**config.mk**
```make
export PLATFORM = ihp-sg13g2
export DESIGN_NAME = mdu_seq
export DESIGN_NICKNAME = d
export VERILOG_FILES = /design/src/rtl/mdu_pkg.sv /design/src/rtl/mdu_divider.sv /design/src/rtl/mdu_seq.sv
export SDC_FILE = /design/constraint.sdc
export NUM_CORES = 1
export LEC_CHECK = 0
export ABC_AREA = 1
export BUFFER_PORTS_ARGS = -buffer_cell sg13g2_buf_4
export CAP_MARGIN = 20
export CORE_MARGIN = 30
export CORE_UTILIZATION = 60
export CTS_CLUSTER_DIAMETER = 80
export DETAILED_ROUTE_END_ITERATION = 7
export GPL_TIMING_DRIVEN = 0
export PLACE_DENSITY = 0.89
export SLEW_MARGIN = 0
export SYNTH_ARGS = -nofsm -noshare
export SYNTH_HDL_FRONTEND = slang
export SYNTH_SLANG_ARGS = --single-unit
```
**constraint.sdc**
```tcl
create_clock -name clk -period 10 [get_ports clk]
set_input_delay 2 -clock clk [delete_from_list [all_inputs] [get_ports clk]]
set_output_delay 2 -clock clk [all_outputs]
set_load 0.03 [all_outputs]
```
**src/rtl/mdu_pkg.sv**
```systemverilog
// mdu_pkg: shared types and constants for the sequential multiply/divide unit
package mdu_pkg;
  typedef enum logic [1:0] {
    OP_MULT  = 2'b00,
    OP_MULTU = 2'b01,
    OP_DIV   = 2'b10,
    OP_DIVU  = 2'b11
  } op_t;
  typedef enum logic [2:0] {
    S_IDLE    = 3'd0,
    S_MUL_LO  = 3'd1,
    S_MUL_HI  = 3'd2,
    S_DIV_RUN = 3'd3,
    S_DIV_FIX = 3'd4
  } state_t;
  localparam logic [3:0] ALU_MULT_LO = 4'b1010;
  localparam logic [3:0] ALU_MULT_HI = 4'b1011;
  localparam logic [3:0] ALU_NOP     = 4'b0000;
  localparam int DIV_ITER = 32;
endpackage

```
**src/rtl/mdu_divider.sv**
```systemverilog
// mdu_divider: 32-step restoring divider on unsigned magnitudes
module mdu_divider
  import mdu_pkg::*;
(
  input  logic        clk,
  input  logic        reset,
  input  logic        start,
  input  logic [31:0] dividend,
  input  logic [31:0] divisor,
  output logic [31:0] quo,
  output logic [31:0] rem,
  output logic        valid
);
  logic        run;
  logic [5:0]  cnt;
  logic [31:0] d;
  logic [32:0] sh;
  logic [32:0] diff;
  assign sh    = {rem, quo[31]};
  assign diff  = sh - {1'b0, d};
  // valid marks the final iteration; quo/rem hold the result from the following cycle
  assign valid = run && cnt == 6'(DIV_ITER - 1);
  // one shift/subtract step per cycle; the borrow bit decides each quotient bit
  always_ff @(posedge clk or posedge reset) begin
    if (reset) begin
      run <= 1'b0;
      cnt <= '0;
      d   <= '0;
      quo <= '0;
      rem <= '0;
    end else if (start) begin
      run <= 1'b1;
      cnt <= '0;
      d   <= divisor;
      quo <= dividend;
      rem <= '0;
    end else if (run) begin
      quo <= {quo[30:0], ~diff[32]};
      rem <= diff[32] ? sh[31:0] : diff[31:0];
      cnt <= cnt + 6'd1;
      run <= !valid;
    end
  end
endmodule

```
**src/rtl/mdu_seq.sv**
```systemverilog
// mdu_seq: sequential MULT/MULTU/DIV/DIVU unit with HI/LO; divider present only with MDU_DIV_EN
module mdu_seq
  import mdu_pkg::*;
(
  input  logic        clk,
  input  logic        reset,
  input  logic        start,
  input  logic [1:0]  op,
  input  logic [31:0] rs_val,
  input  logic [31:0] rt_val,
  input  logic        hi_we,
  input  logic        lo_we,
  input  logic [31:0] wdata,
  output logic [31:0] alu_a,
  output logic [31:0] alu_b,
  output logic [3:0]  alu_ctrl,
  input  logic [31:0] alu_out,
  output logic [31:0] hi,
  output logic [31:0] lo,
  output logic        busy,
  output logic        done
);
  state_t      state;
  op_t         op_r;
  logic [31:0] a_r;
  logic [31:0] b_r;
  logic [31:0] lo_tmp;
  logic        mul;
  logic [31:0] hi_mul;
  // the external ALU only sees operands while a multiply is in progress
  always_comb begin
    mul      = state == S_MUL_LO || state == S_MUL_HI;
    alu_a    = mul ? a_r : '0;
    alu_b    = mul ? b_r : '0;
    alu_ctrl = state == S_MUL_LO ? ALU_MULT_LO : state == S_MUL_HI ? ALU_MULT_HI : ALU_NOP;
    busy     = state != S_IDLE;
    hi_mul   = op_r == OP_MULTU ? alu_out + (a_r[31] ? b_r : '0) + (b_r[31] ? a_r : '0) : alu_out;
  end
`ifdef MDU_DIV_EN
  logic [31:0] div_quo;
  logic [31:0] div_rem;
  logic        div_valid;
  logic        div_start;
  logic        dsgn;
  logic [31:0] a_mag;
  logic [31:0] b_mag;
  logic [31:0] lo_fix;
  logic [31:0] hi_fix;
  // magnitudes feed the divider at start; signs are restored from the captured operands
  always_comb begin
    div_start = state == S_IDLE && start && op[1];
    a_mag     = (!op[0] && rs_val[31]) ? -rs_val : rs_val;
    b_mag     = (!op[0] && rt_val[31]) ? -rt_val : rt_val;
    dsgn      = op_r == OP_DIV;
    lo_fix    = b_r == '0 ? '1 : (dsgn && (a_r[31] ^ b_r[31])) ? -div_quo : div_quo;
    hi_fix    = b_r == '0 ? a_r : (dsgn && a_r[31]) ? -div_rem : div_rem;
  end
  mdu_divider u_div (
    .clk      (clk),
    .reset    (reset),
    .start    (div_start),
    .dividend (a_mag),
    .divisor  (b_mag),
    .quo      (div_quo),
    .rem      (div_rem),
    .valid    (div_valid)
  );
`endif
  // control FSM, HI/LO commit and the one-cycle done pulse
  always_ff @(posedge clk or posedge reset) begin
    if (reset) begin
      state  <= S_IDLE;
      op_r   <= OP_MULT;
      a_r    <= '0;
      b_r    <= '0;
      lo_tmp <= '0;
      hi     <= '0;
      lo     <= '0;
      done   <= 1'b0;
    end else begin
      done <= 1'b0;
      case (state)
        S_IDLE: begin
          if (hi_we) hi <= wdata;
          if (lo_we) lo <= wdata;
          if (start) begin
            op_r <= op_t'(op);
            a_r  <= rs_val;
            b_r  <= rt_val;
`ifdef MDU_DIV_EN
            state <= op[1] ? S_DIV_RUN : S_MUL_LO;
`else
            state <= op[1] ? S_IDLE : S_MUL_LO;
            done  <= op[1];
`endif
          end
        end
        S_MUL_LO: begin
          lo_tmp <= alu_out;
          state  <= S_MUL_HI;
        end
        S_MUL_HI: begin
          hi    <= hi_mul;
          lo    <= lo_tmp;
          done  <= 1'b1;
          state <= S_IDLE;
        end
`ifdef MDU_DIV_EN
        S_DIV_RUN: if (div_valid) state <= S_DIV_FIX;
        S_DIV_FIX: begin
          hi    <= hi_fix;
          lo    <= lo_fix;
          done  <= 1'b1;
          state <= S_IDLE;
        end
`endif
        default: state <= S_IDLE;
      endcase
    end
  end
endmodule

```
-- Word-level counts from Yosys, hierarchy flattened
Cells that the tools add are included.
- input bits: 135
- bits in registers: 166
- word-level logic and storage cells: 39
- add/subtract/negate cells: 2
- mux-type cells: 16
- equality and inequality tests: 6
- reductions and logical operators: 7
- operator list (cell ; count):
    32-bit 2-to-1 mux ; 7
    32-bit one-hot mux with 2 select lines ; 2
    32-bit adder ; 2
    4-bit 2-to-1 mux ; 2
    2-bit != test (second input constant) ; 3
    3-bit one-hot mux with 2 select lines ; 1
    2-bit AND reduction ; 3
    3-bit by 1-bit equality test with 1-bit output (second input constant) ; 1
    3-bit by 2-bit equality test with 1-bit output (second input constant) ; 1
    3-bit logical NOT ; 1
    3-bit 2-to-1 mux ; 1
    3-bit nonzero test ; 1
    2-bit by 1-bit equality test with 1-bit output (second input constant) ; 1
    1-bit 2-to-1 mux ; 2
    1-bit one-hot mux with 2 select lines ; 1
    2-bit nonzero test ; 1
    1-bit logical OR ; 1

-- Depth between registers and ports, before layout
Gate-level depths: netlist of the first run.
- depth in word-level cells: 5
- mapped depth: 42

-- Least setup slack after synthesis of the first run
No wires, ideal clock.
- kind: input to register
- start point: in alu_out[1]
- end point: reg hi[31]
- stages on the path: 38
- arrival time: 4.102 ns
- setup slack: 5.778 ns
- library setup time: 0.120 ns
- data required time: 9.880 ns
- path buffers: 0
- path through: nand3_1 > nand2_2 > nand2_2 > nand2_2 > nand2_2 > o21ai_1 > nand2_2 > nand3_1 > nand2_2 > nand2_2 > nand3_1 > nand2_2 > nand2_2 > nand2_2 > nand3_1 > nand2_2 > nand2_2 > nand2_2 > [2 not listed] > nand2_2 > nand2_2 > nand2_2 > nand2_2 > nand2_2 > nand2_2 > nand2_2 > nand2_2 > nand2_2 > nand2_2 > nand2_2 > nand2_2 > nand2_2 > nand3_1 > nand3_1 > xnor2_1 > nand2_1 > nand2_2
- word-level cells in the longest chain between the ends: 4
- ends and longest elaborated chain (item ; line ; text):
    start: declaration ; mdu_seq.sv:17 ; input logic [31:0] alu_out,
    32-bit adder (2 in a row) ; mdu_seq.sv:37 ; hi_mul = op_r == OP_MULTU ? alu_out + (a_r[31] ? b_r : '0) + (b_r[31] ? a_r : '0) : alu_out;
    32-bit 2-to-1 mux ; mdu_seq.sv:37 ;
    32-bit one-hot mux with 2 select lines ; mdu_seq.sv:82 ; case (state)
    end signal: assignment ; mdu_seq.sv:84 ; if (hi_we) hi <= wdata;
    end signal: assignment ; mdu_seq.sv:103 ; hi <= hi_mul;
    end: declaration ; mdu_seq.sv:18 ; output logic [31:0] hi,
No other way between the ends.
A chain may end at the register's enable or synchronous reset.

-- Worst setup path after layout of the first run
- start point: reg a_r[31]
- end point: out alu_a[31]
- word-level cells in the longest chain between the ends: 1
- ends and longest elaborated chain (item ; line ; text):
    start: declaration ; mdu_seq.sv:25 ; logic [31:0] a_r;
    start signal: assignment ; mdu_seq.sv:88 ; a_r <= rs_val;
    32-bit 2-to-1 mux ; mdu_seq.sv:33 ; alu_a = mul ? a_r : '0;
    end: declaration ; mdu_seq.sv:14 ; output logic [31:0] alu_a,
No other way between the ends.

==> results.cfg, run 1 <==
[clock_tree]
postCtsSetupBuffers = 0
clockBufferDepth = 3
cts_hold_buf = 0
cts_repair_resize_count = 0
cts-root-buf = buf_8
numCtsBuffers = 49
cts-htree-levels = 5
clk_latency_ns = 0.38
cts_tree = done
clkTransAtPathRegs_ns = 0.03
cts.sinks = 165

[critical_path]
cp.arrival_ns = 2.67
cp.required_ns = 8.00
cp-start-kind = flop
ff2ff_setup_slack_ns = 6.47
worstSetupPathType = reg -> out
cp_slowest_stage_delay_ns = 0.20
worstSetupEndpointType = output pin
crit_top_cell = buf_1
cp_num_buf_inv = 15
cp_slowest_cell = dfrbpq_1
r2r_start = a_r[31]$_DFFE_PP0P_
cp_max_fo = 8
worst_r2r_endpoint = hi[31]$_DFFE_PP0P_
path_cells = buf_16 -> inv_8 -> buf_4 -> buf_1 -> buf_2 -> buf_1 -> buf_2 -> buf_1 -> buf_4 -> buf_1 -> buf_1 -> buf_1 -> buf_1 -> buf_1 -> nor2_1 -> buf_4
critical_path.top_delay_family = buffers and inverters
r2r_cells = 34

[final_layout]
diodes = 0
final_area_um2 = 24300
instances_no_fill = 1806
nFillCells = 1264
multiInputGateArea_um2 = 8470
layout-drive-gt1-share_pct = 20.9
regArea_um2 = 8080
syn_to_final_growth_pct = 33.6
layout_common_cells = buf_4, nor2_1, a21oi_1
nets = 1938
final_common_cell = buf_4
fin_util_pct = 80.5

[global_route]
grt_overflow = 0
grt_max_degree = 17
grt_pass1_vias = 10600
grt_pass1_wl_um = 80400
antenna_found_initial = 0
grt_util_all_layers_pct = 13.2

[route]
drc_errors = 0
drt_iter0_drc = 948
metal2Wirelength_um = 26800
firstDrtPassIters = 7
wl_metal3_um = 24100
wl_metal4_um = 4380
final_antenna_net_count = 0
wl_per_cell_um = 30.6
wl_um = 55300
vias = 11000
viasPerCell = 6.11

[timing]
drv_slew = 0
hold_ws_ns = 0.300
rsz0062_at_grt = no
final_hold_viol_count = 0
fin_skew_ns = 0.00765
setup_tns_ns = 0
drv_fanout = 1
slew_headroom_pct = 89.9
tightest_slew_ns = 0.253
setup_viol = 0
clock.fmax_mhz = 214
period_needed_ns = 4.67
finalCritPeriodShare_pct = 46.7

[synthesis]
synth_seq_cells = 165
yosysTopAreaCell = dfrbpq_1
avgSynthCellArea_um2 = 13.1
yosysUniqueCellTypes = 27
synth_fp_nets = 1522
netlist_area_um2 = 18200
ys_seq_area_share_pct = 44.4
synth.top_cell.area_share_pct = 44.4
yosysWarningCount = 1
ys.flop_type = dfrbpq_1
synth_area_leaders = dfrbpq_1, a21oi_1, nor2_1
syn_inst = 1387

[floorplan]
start_util_pct = 60.3
ios = 269
core_um2 = 30200
die_x_um = 234
die_h_um = 234
core.rowCount = 46
taps = 0
die_area_um2 = 54800

[placed_design]
dpl_cell_area_um2 = 22800
place.gp.congestion = 0.595
dp_hpwl_um = 45300
numPortBuffers = 267
placed_cells = 1752

[status]
status = complete, but fails checks
violations = max-fanout violations

[power_and_ir_drop]
cellPowerDensity_nw_per_um2 = 102
p_leak_nw = 576
ir_drop_uv = 2330

[hold_path]
min-delay-start = hi[15]$_DFFE_PP0P_
hold_path_depth = 2
hold_class = reg -> reg
min_to = hi[15]$_DFFE_PP0P_

[run]
cap_violations = 0
## cell usage after synthesis, types with 5 or more instances
cell type and number:
nor2_1 224, a21oi_1 214, inv_1 185, dfrbpq_1 165
nand2_1 148, nand3_1 77, o21ai_1 74, buf_1 69
nand2_2 53, nand2b_1 42, xnor2_1 38, a22oi_1 31
nor3_1 27, nor2b_1 17, mux2_1 5
## metal layers
| metal | vias to the layer above | track usage (%) | share of wire, % |
|---|---|---|---|
| Metal1 | 5428 | - | - |
| Metal2 | 5044 | 33.0 | 48 |
| Metal3 | 560 | 20.4 | 43 |
| Metal4 | 8 | 0.942 | 7.9 |
| Metal5 | - | 0 | 0.12 |
## how the worst max path moves through the flow
stage | slack, ns | start | end | cells after the start
after global placement | 3.92 | reset | hi[16]$_DFFE_PP0P_ | 2
after floorplan | 4.99 | reset | a_r[0]$_DFFE_PP0P_ | 1
after detailed placement | 5.31 | alu_out[1] | hi[31]$_DFFE_PP0P_ | 40
after CTS | 5.32 | a_r[31]$_DFFE_PP0P_ | alu_a[31] | 16
after global routing | 5.12 | a_r[31]$_DFFE_PP0P_ | alu_a[31] | 16
final | 5.33 | a_r[31]$_DFFE_PP0P_ | alu_a[31] | 16
## sequential cells by signal, indices dropped and copies added, names as in the netlist
signal and count:
done 1, hi 32, state 2, op_r 2
a_r 32, b_r 32, lo 32, lo_tmp 32
## report_power, final
part / internal [W] / total [W] / switching [W]
clock: 0.000476 / 0.000704 / 0.000227
sequential: 0.00102 / 0.00106 / 0.0000401
combinational: 0.000274 / 0.000722 / 0.000448
## area by class of cell
class | instances | share of cell area, %
inverter | 186 | 4.21
tie | 1 | 0.0298
buffer | 75 | 2.54
timing repair buffer | 365 | 18.9
clock inverter | 5 | 0.112
sequential | 165 | 33.2
multi-input combinational | 960 | 34.8
clock buffer | 49 | 6.18
## worst reg2reg max path: cells and delay by family (launching register included)
kind / cells / stage delay, ns
flip-flops: 1 / 0.20
AND/OR/NAND/NOR: 20 / 1.51
buffers and inverters: 11 / 1.33
XOR/XNOR: 2 / 0.20
AO/OA/AOI/OAI: 1 / 0.19
## cell families (layout without fill, tap and decap cells)
group           count (synthesis)  after routing  share of synthesized area, %
buf+inv                       261            680                          9.02
xor+xnor                       39             39                          3.11
other cells                     1              1                        0.0399
simple gates                  593            593                          26.4
compound gates                323            323                          16.5
flops                         165            165                          44.4
mux                             5              5                         0.498
## through the flow
| step | power (W) | setup slack (ns) |
|---|---|---|
| 6_report | 0.00248 | 5.33 |
| 4_1_cts | 0.00248 | 5.32 |
| 2_1_floorplan | 0.00152 | 4.99 |
| 3_5_place_dp | 0.00177 | 5.31 |
| 5_1_grt | 0.00258 | 5.12 |
| 3_3_place_gp | 0.00173 | 3.92 |
(Power assumes the default switching activity.)
==> inputs of run 2 (changes only) <==
CORE_UTILIZATION = 55   (was 60)
PLACE_DENSITY = 0.82   (was 0.89)
clock period = 4.5 ns   (was 10 ns; I/O delays follow)
==> run 2 against run 1 <==
Compared with the run above: the flow still finishes with violations (max-fanout violations); die area grew 6.7%; via count shrank 1.5%; clock-buffer cell count is the same; largest cell class unchanged; critical path type unchanged.
==> results.cfg, run 2 (synthesis gave the netlist of run 1 again) <==
[status]
status = complete, but fails checks
violations = max-fanout violations

[global_route]
antenna_found_initial = 0
grt_max_degree = 17
grt_pass1_vias = 10600
grt_overflow = 0
grt_pass1_wl_um = 79200
grt_util_all_layers_pct = 12.2

[timing]
drv_slew = 0
slew_headroom_pct = 89.0
period_needed_ns = 3.57
drv_fanout = 1
rsz0062_at_grt = no
tightest_slew_ns = 0.276
clock.fmax_mhz = 280
setup_viol = 0
final_hold_viol_count = 0
setup_ws_ns = 0.934
finalCritPeriodShare_pct = 79.2
fin_skew_ns = 0.00943
hold_ws_ns = 0.295

[route]
wl_per_cell_um = 30.0
viasPerCell = 6.02
wl_um = 54200
final_antenna_net_count = 0
drc_errors = 0
firstDrtPassIters = 5
drt_iter0_drc = 750
vias = 10900

[clock_tree]
postCtsSetupBuffers = 0
clk_latency_ns = 0.37
cts-htree-levels = 5
clockBufferDepth = 3
cts_repair_resize_count = 0
clkTransAtPathRegs_ns = 0.03
cts_hold_buf = 0
cts_tree = done
numCtsBuffers = 49
cts-root-buf = buf_8
cts.sinks = 165

[critical_path]
cp-start-kind = flop
crit_top_cell = buf_1
cp.arrival_ns = 2.67
cp.required_ns = 3.60
cp_max_fo = 8
cp_slowest_stage_delay_ns = 0.20
worstSetupPathType = reg -> out
path_cells = buf_16 -> inv_8 -> buf_4 -> buf_1 -> buf_2 -> buf_1 -> buf_2 -> buf_1 -> buf_4 -> buf_1 -> buf_1 -> buf_1 -> buf_1 -> buf_1 -> nor2_1 -> buf_4
worstSetupEndpointType = output pin
cp_slowest_cell = dfrbpq_1

[power_and_ir_drop]
p_leak_nw = 726
power.total_w = 0.00550
cellPowerDensity_nw_per_um2 = 226
ir_drop_uv = 6290

[floorplan]
core.rowCount = 48
start_util_pct = 55.3
die_area_um2 = 58500
core_um2 = 32900
ios = 269
taps = 0
die_x_um = 242
die_h_um = 242

[final_layout]
regArea_um2 = 8080
final_common_cell = buf_4
multiInputGateArea_um2 = 8470
nFillCells = 1569
fin_util_pct = 73.9
layout-drive-gt1-share_pct = 20.9
layout_common_cells = buf_4, nor2_1, a21oi_1
nets = 1938
syn_to_final_growth_pct = 33.6
diodes = 0

[run]
cap_violations = 0

[placed_design]
place.gp.congestion = 0.584
numPortBuffers = 267
pre_cts_ws_ns = 0.867
dp_hpwl_um = 45200

[hold_path]
hold_class = reg -> reg
==> run 2: cell counts in the layout (fill, tap and decap cells not counted) <==
Identical to the previous run, type by type.
==> run 2: worst max-delay path: cells and delay by family (launching register included) <==
family                 cells  cell delay (ns)
buffers and inverters     15             2.02
DFF                        1             0.20
and+or+nand+nor            1             0.07
==> run 2: per-stage QoR <==
stage | TNS (ns) | cells | instance area, um2
2_1_floorplan | 0 | 1387 | 18200
3_3_place_gp | -80.98 | 1654 | 22100
3_5_place_dp | 0 | 1751 | 22800
4_1_cts | 0 | 1805 | 24300
5_1_grt | 0 | 1806 | 24300
6_report | 0 | 1806 | 24300
==> run 2: layout make-up <==
type,count,area share [%]
flip-flops and latches,165,33.2
multi-input cells,960,34.8
clock buffers,49,6.18
tie cells,1,0.0298
inverters,186,4.21
repair buffers,365,18.9
plain buffers,75,2.54
clock inverters,5,0.112
==> run 2: power breakdown <==
| group | total [W] | internal (W) | switching, W |
|---|---|---|---|
| Combinational | 0.00159 | 0.000609 | 0.000983 |
| Sequential | 0.00234 | 0.00226 | 0.0000854 |
| Clock | 0.00157 | 0.00106 | 0.000511 |
| Total | 0.00550 | 0.00393 | 0.00158 |
==> run 2: routing by layer <==
layer | GRT usage [%] | wire [um] | up-vias | part of all wire, %
Metal3 | 19.5 | 24300 | 427 | 45
Metal4 | 0.625 | 3160 | 10 | 5.8
Metal5 | 0 | 83 | - | 0.15
Metal1 | - | - | 5424 | -
Metal2 | 29.8 | 26700 | 5011 | 49
==> run 2: path summary, 6_finish.rpt <==
check                                     from                  to  slack, ns  cells after the start
setup / recovery           a_r[31]$_DFFE_PP0P_           alu_a[31]       0.93                     16
hold / removal              hi[26]$_DFFE_PP0P_  hi[26]$_DFFE_PP0P_       0.30                      2
hold reg to reg             hi[26]$_DFFE_PP0P_  hi[26]$_DFFE_PP0P_       0.30                      2
max in group asynchronous                reset  hi[23]$_DFFE_PP0P_       2.67                      6
min in group asynchronous                reset  b_r[4]$_DFFE_PP0P_       1.11                      4
setup reg to reg           a_r[31]$_DFFE_PP0P_  hi[31]$_DFFE_PP0P_       1.00                     35
==> inputs of run 3 (changes only) <==
clock period = 3.7 ns   (was 4.5 ns; I/O delays follow)
==> run 3 against run 2 <==
Compared with the run above: the flow still finishes with violations (max-fanout violations); power increased by 22%; critical path type is now reg -> reg; worst setup slack got worse by 0.65 ns; via count decreased by 1.6%.
==> results.cfg, run 3 (synthesis gave the netlist of run 1 again) <==
[status]
status = complete, but fails checks
violations = max-fanout violations

[power_and_ir_drop]
p_int_w = 0.00477
ir_drop_uv = 9890
switching_share_pct = 28.7
p_leak_nw = 737
cellPowerDensity_nw_per_um2 = 275
pwr-share-comb_pct = 28.9
p_seq_share_pct = 42.6
switching_power_w = 0.00192
power.total_w = 0.00670
p_clk_share_pct = 28.5

[floorplan]
taps = 0
die_area_um2 = 58500
die_h_um = 242
die_x_um = 242
ios = 269
core.rowCount = 48
start_util_pct = 55.3
core_um2 = 32900

[timing]
fin_skew_ns = 0.00579
tightest_slew_ns = 0.280
setup_ws_ns = 0.282
drv_slew = 0
slew_headroom_pct = 88.8
setup_tns_ns = 0
setup_viol = 0
period_needed_ns = 3.42
hold_ws_ns = 0.305
drv_fanout = 1
rsz0062_at_grt = no
final_hold_viol_count = 0
finalCritPeriodShare_pct = 92.4
clock.fmax_mhz = 293

[clock_tree]
cts.sinks = 165
cts-htree-levels = 5
clockBufferDepth = 3
cts-root-buf = buf_8
numCtsBuffers = 49
clkTransAtPathRegs_ns = 0.03
cts_tree = done
clk_latency_ns = 0.37
cts_hold_buf = 0

[global_route]
grt_overflow = 0
grt_pass1_vias = 10600
grt_util_all_layers_pct = 12.2
grt_pass1_wl_um = 79300
antenna_found_initial = 0
grt_max_degree = 17

[route]
vias = 10700
wl_per_cell_um = 30.2
drc_errors = 0
metal2Wirelength_um = 26900
firstDrtPassIters = 5
wl_metal3_um = 24400
wl_metal4_um = 3170
viasPerCell = 5.92
final_antenna_net_count = 0
wl_um = 54500
drt_iter0_drc = 726

[critical_path]
r2r_cells = 34
cp.arrival_ns = 3.67
setup.worst_path.end = hi[31]$_DFFE_PP0P_
r2r_start = a_r[31]$_DFFE_PP0P_
worstSetupPathType = reg -> reg
critPathLaunch = a_r[31]$_DFFE_PP0P_
cp-start-kind = flop
crit_top_cell = nand2_2
worstSetupEndpointType = flop
cp_slowest_stage_delay_ns = 0.20
cp.required_ns = 3.96
ff2ff_setup_slack_ns = 0.28
cp_slowest_cell = dfrbpq_1
cp_max_fo = 8
worst_r2r_endpoint = hi[31]$_DFFE_PP0P_

[placed_design]
dp_hpwl_um = 45300
placed_cells = 1750
place.gp.congestion = 0.575
pre_cts_ws_ns = 0.235
numPortBuffers = 267

[run]
cap_violations = 0

[final_layout]
diodes = 0
layout_common_cells = buf_4, nor2_1, a21oi_1
layout-drive-gt1-share_pct = 21.1
instances_no_fill = 1806
nets = 1938
final_common_cell = buf_4
syn_to_final_growth_pct = 33.6
nFillCells = 1521

[hold_path]
hold_class = reg -> reg
## run 3: worst min path at each step
stage / from / endpoint / slack [ns] / cells past startpoint
4_1_cts: hi[26]$_DFFE_PP0P_ / hi[26]$_DFFE_PP0P_ / 0.30 / 2
2_1_floorplan: op_r[1]$_DFFE_PP0P_ / op_r[1]$_DFFE_PP0P_ / 0.28 / 2
3_5_place_dp: hi[26]$_DFFE_PP0P_ / hi[26]$_DFFE_PP0P_ / 0.29 / 2
6_report: a_r[4]$_DFFE_PP0P_ / a_r[4]$_DFFE_PP0P_ / 0.30 / 2
3_3_place_gp: hi[9]$_DFFE_PP0P_ / hi[9]$_DFFE_PP0P_ / 0.28 / 2
5_1_grt: hi[17]$_DFFE_PP0P_ / hi[17]$_DFFE_PP0P_ / 0.31 / 2
## run 3: critical path: cells and delay by family, from the launching register on
family | cells | cell delay (ns)
buffers and inverters | 12 | 1.29
and+or+nand+nor | 18 | 1.19
AOI/OAI and AO/OA | 2 | 0.37
xor gates and xnor gates | 2 | 0.25
DFF | 1 | 0.20
## run 3: stage by stage
| stage | utilization (%) | instance area [um2] |
|---|---|---|
| 2_1_floorplan | - | 18200 |
| 3_3_place_gp | 67.1 | 22100 |
| 3_5_place_dp | 69.2 | 22800 |
| 4_1_cts | 73.8 | 24300 |
| 5_1_grt | 73.9 | 24300 |
| 6_report | 73.9 | 24300 |
## run 3: timing repair
item                                    in CTS  in global routing
setup buffers                                0                  0
endpoints found under the setup margin       0                  1
resized for setup                            0                  2
## run 3: cell type report
| cell class | instances | area, um2 | area share, % |
|---|---|---|---|
| Timing Repair Buffer | 365 | 4590 | 18.9 |
| Sequential cell | 165 | 8080 | 33.2 |
| Multi-Input combinational cell | 960 | 8470 | 34.8 |
| Clock inverter | 5 | 27.2 | 0.112 |
| Buffer | 75 | 617 | 2.54 |
| Clock buffer | 49 | 1500 | 6.18 |
| Tie cell | 1 | 7.26 | 0.0298 |
| Inverter | 186 | 1030 | 4.22 |
## run 3: metal layers
metal   vias to the layer above  track usage [%]  part of all wire, %
Metal5                        -                0                    0
Metal3                      363             19.5                   45
Metal4                        0            0.476                  5.8
Metal1                     5428                -                    -
Metal2                     4909             29.9                   49
## run 3: power by group through the flow
stage          combinational [W]  clock (W)  sequential [W]
2_1_floorplan            0.00112          0         0.00296
3_3_place_gp             0.00181          0         0.00287
3_5_place_dp             0.00191          0         0.00286
4_1_cts                  0.00192    0.00190         0.00285
5_1_grt                  0.00211    0.00199         0.00287
6_report                 0.00193    0.00191         0.00285
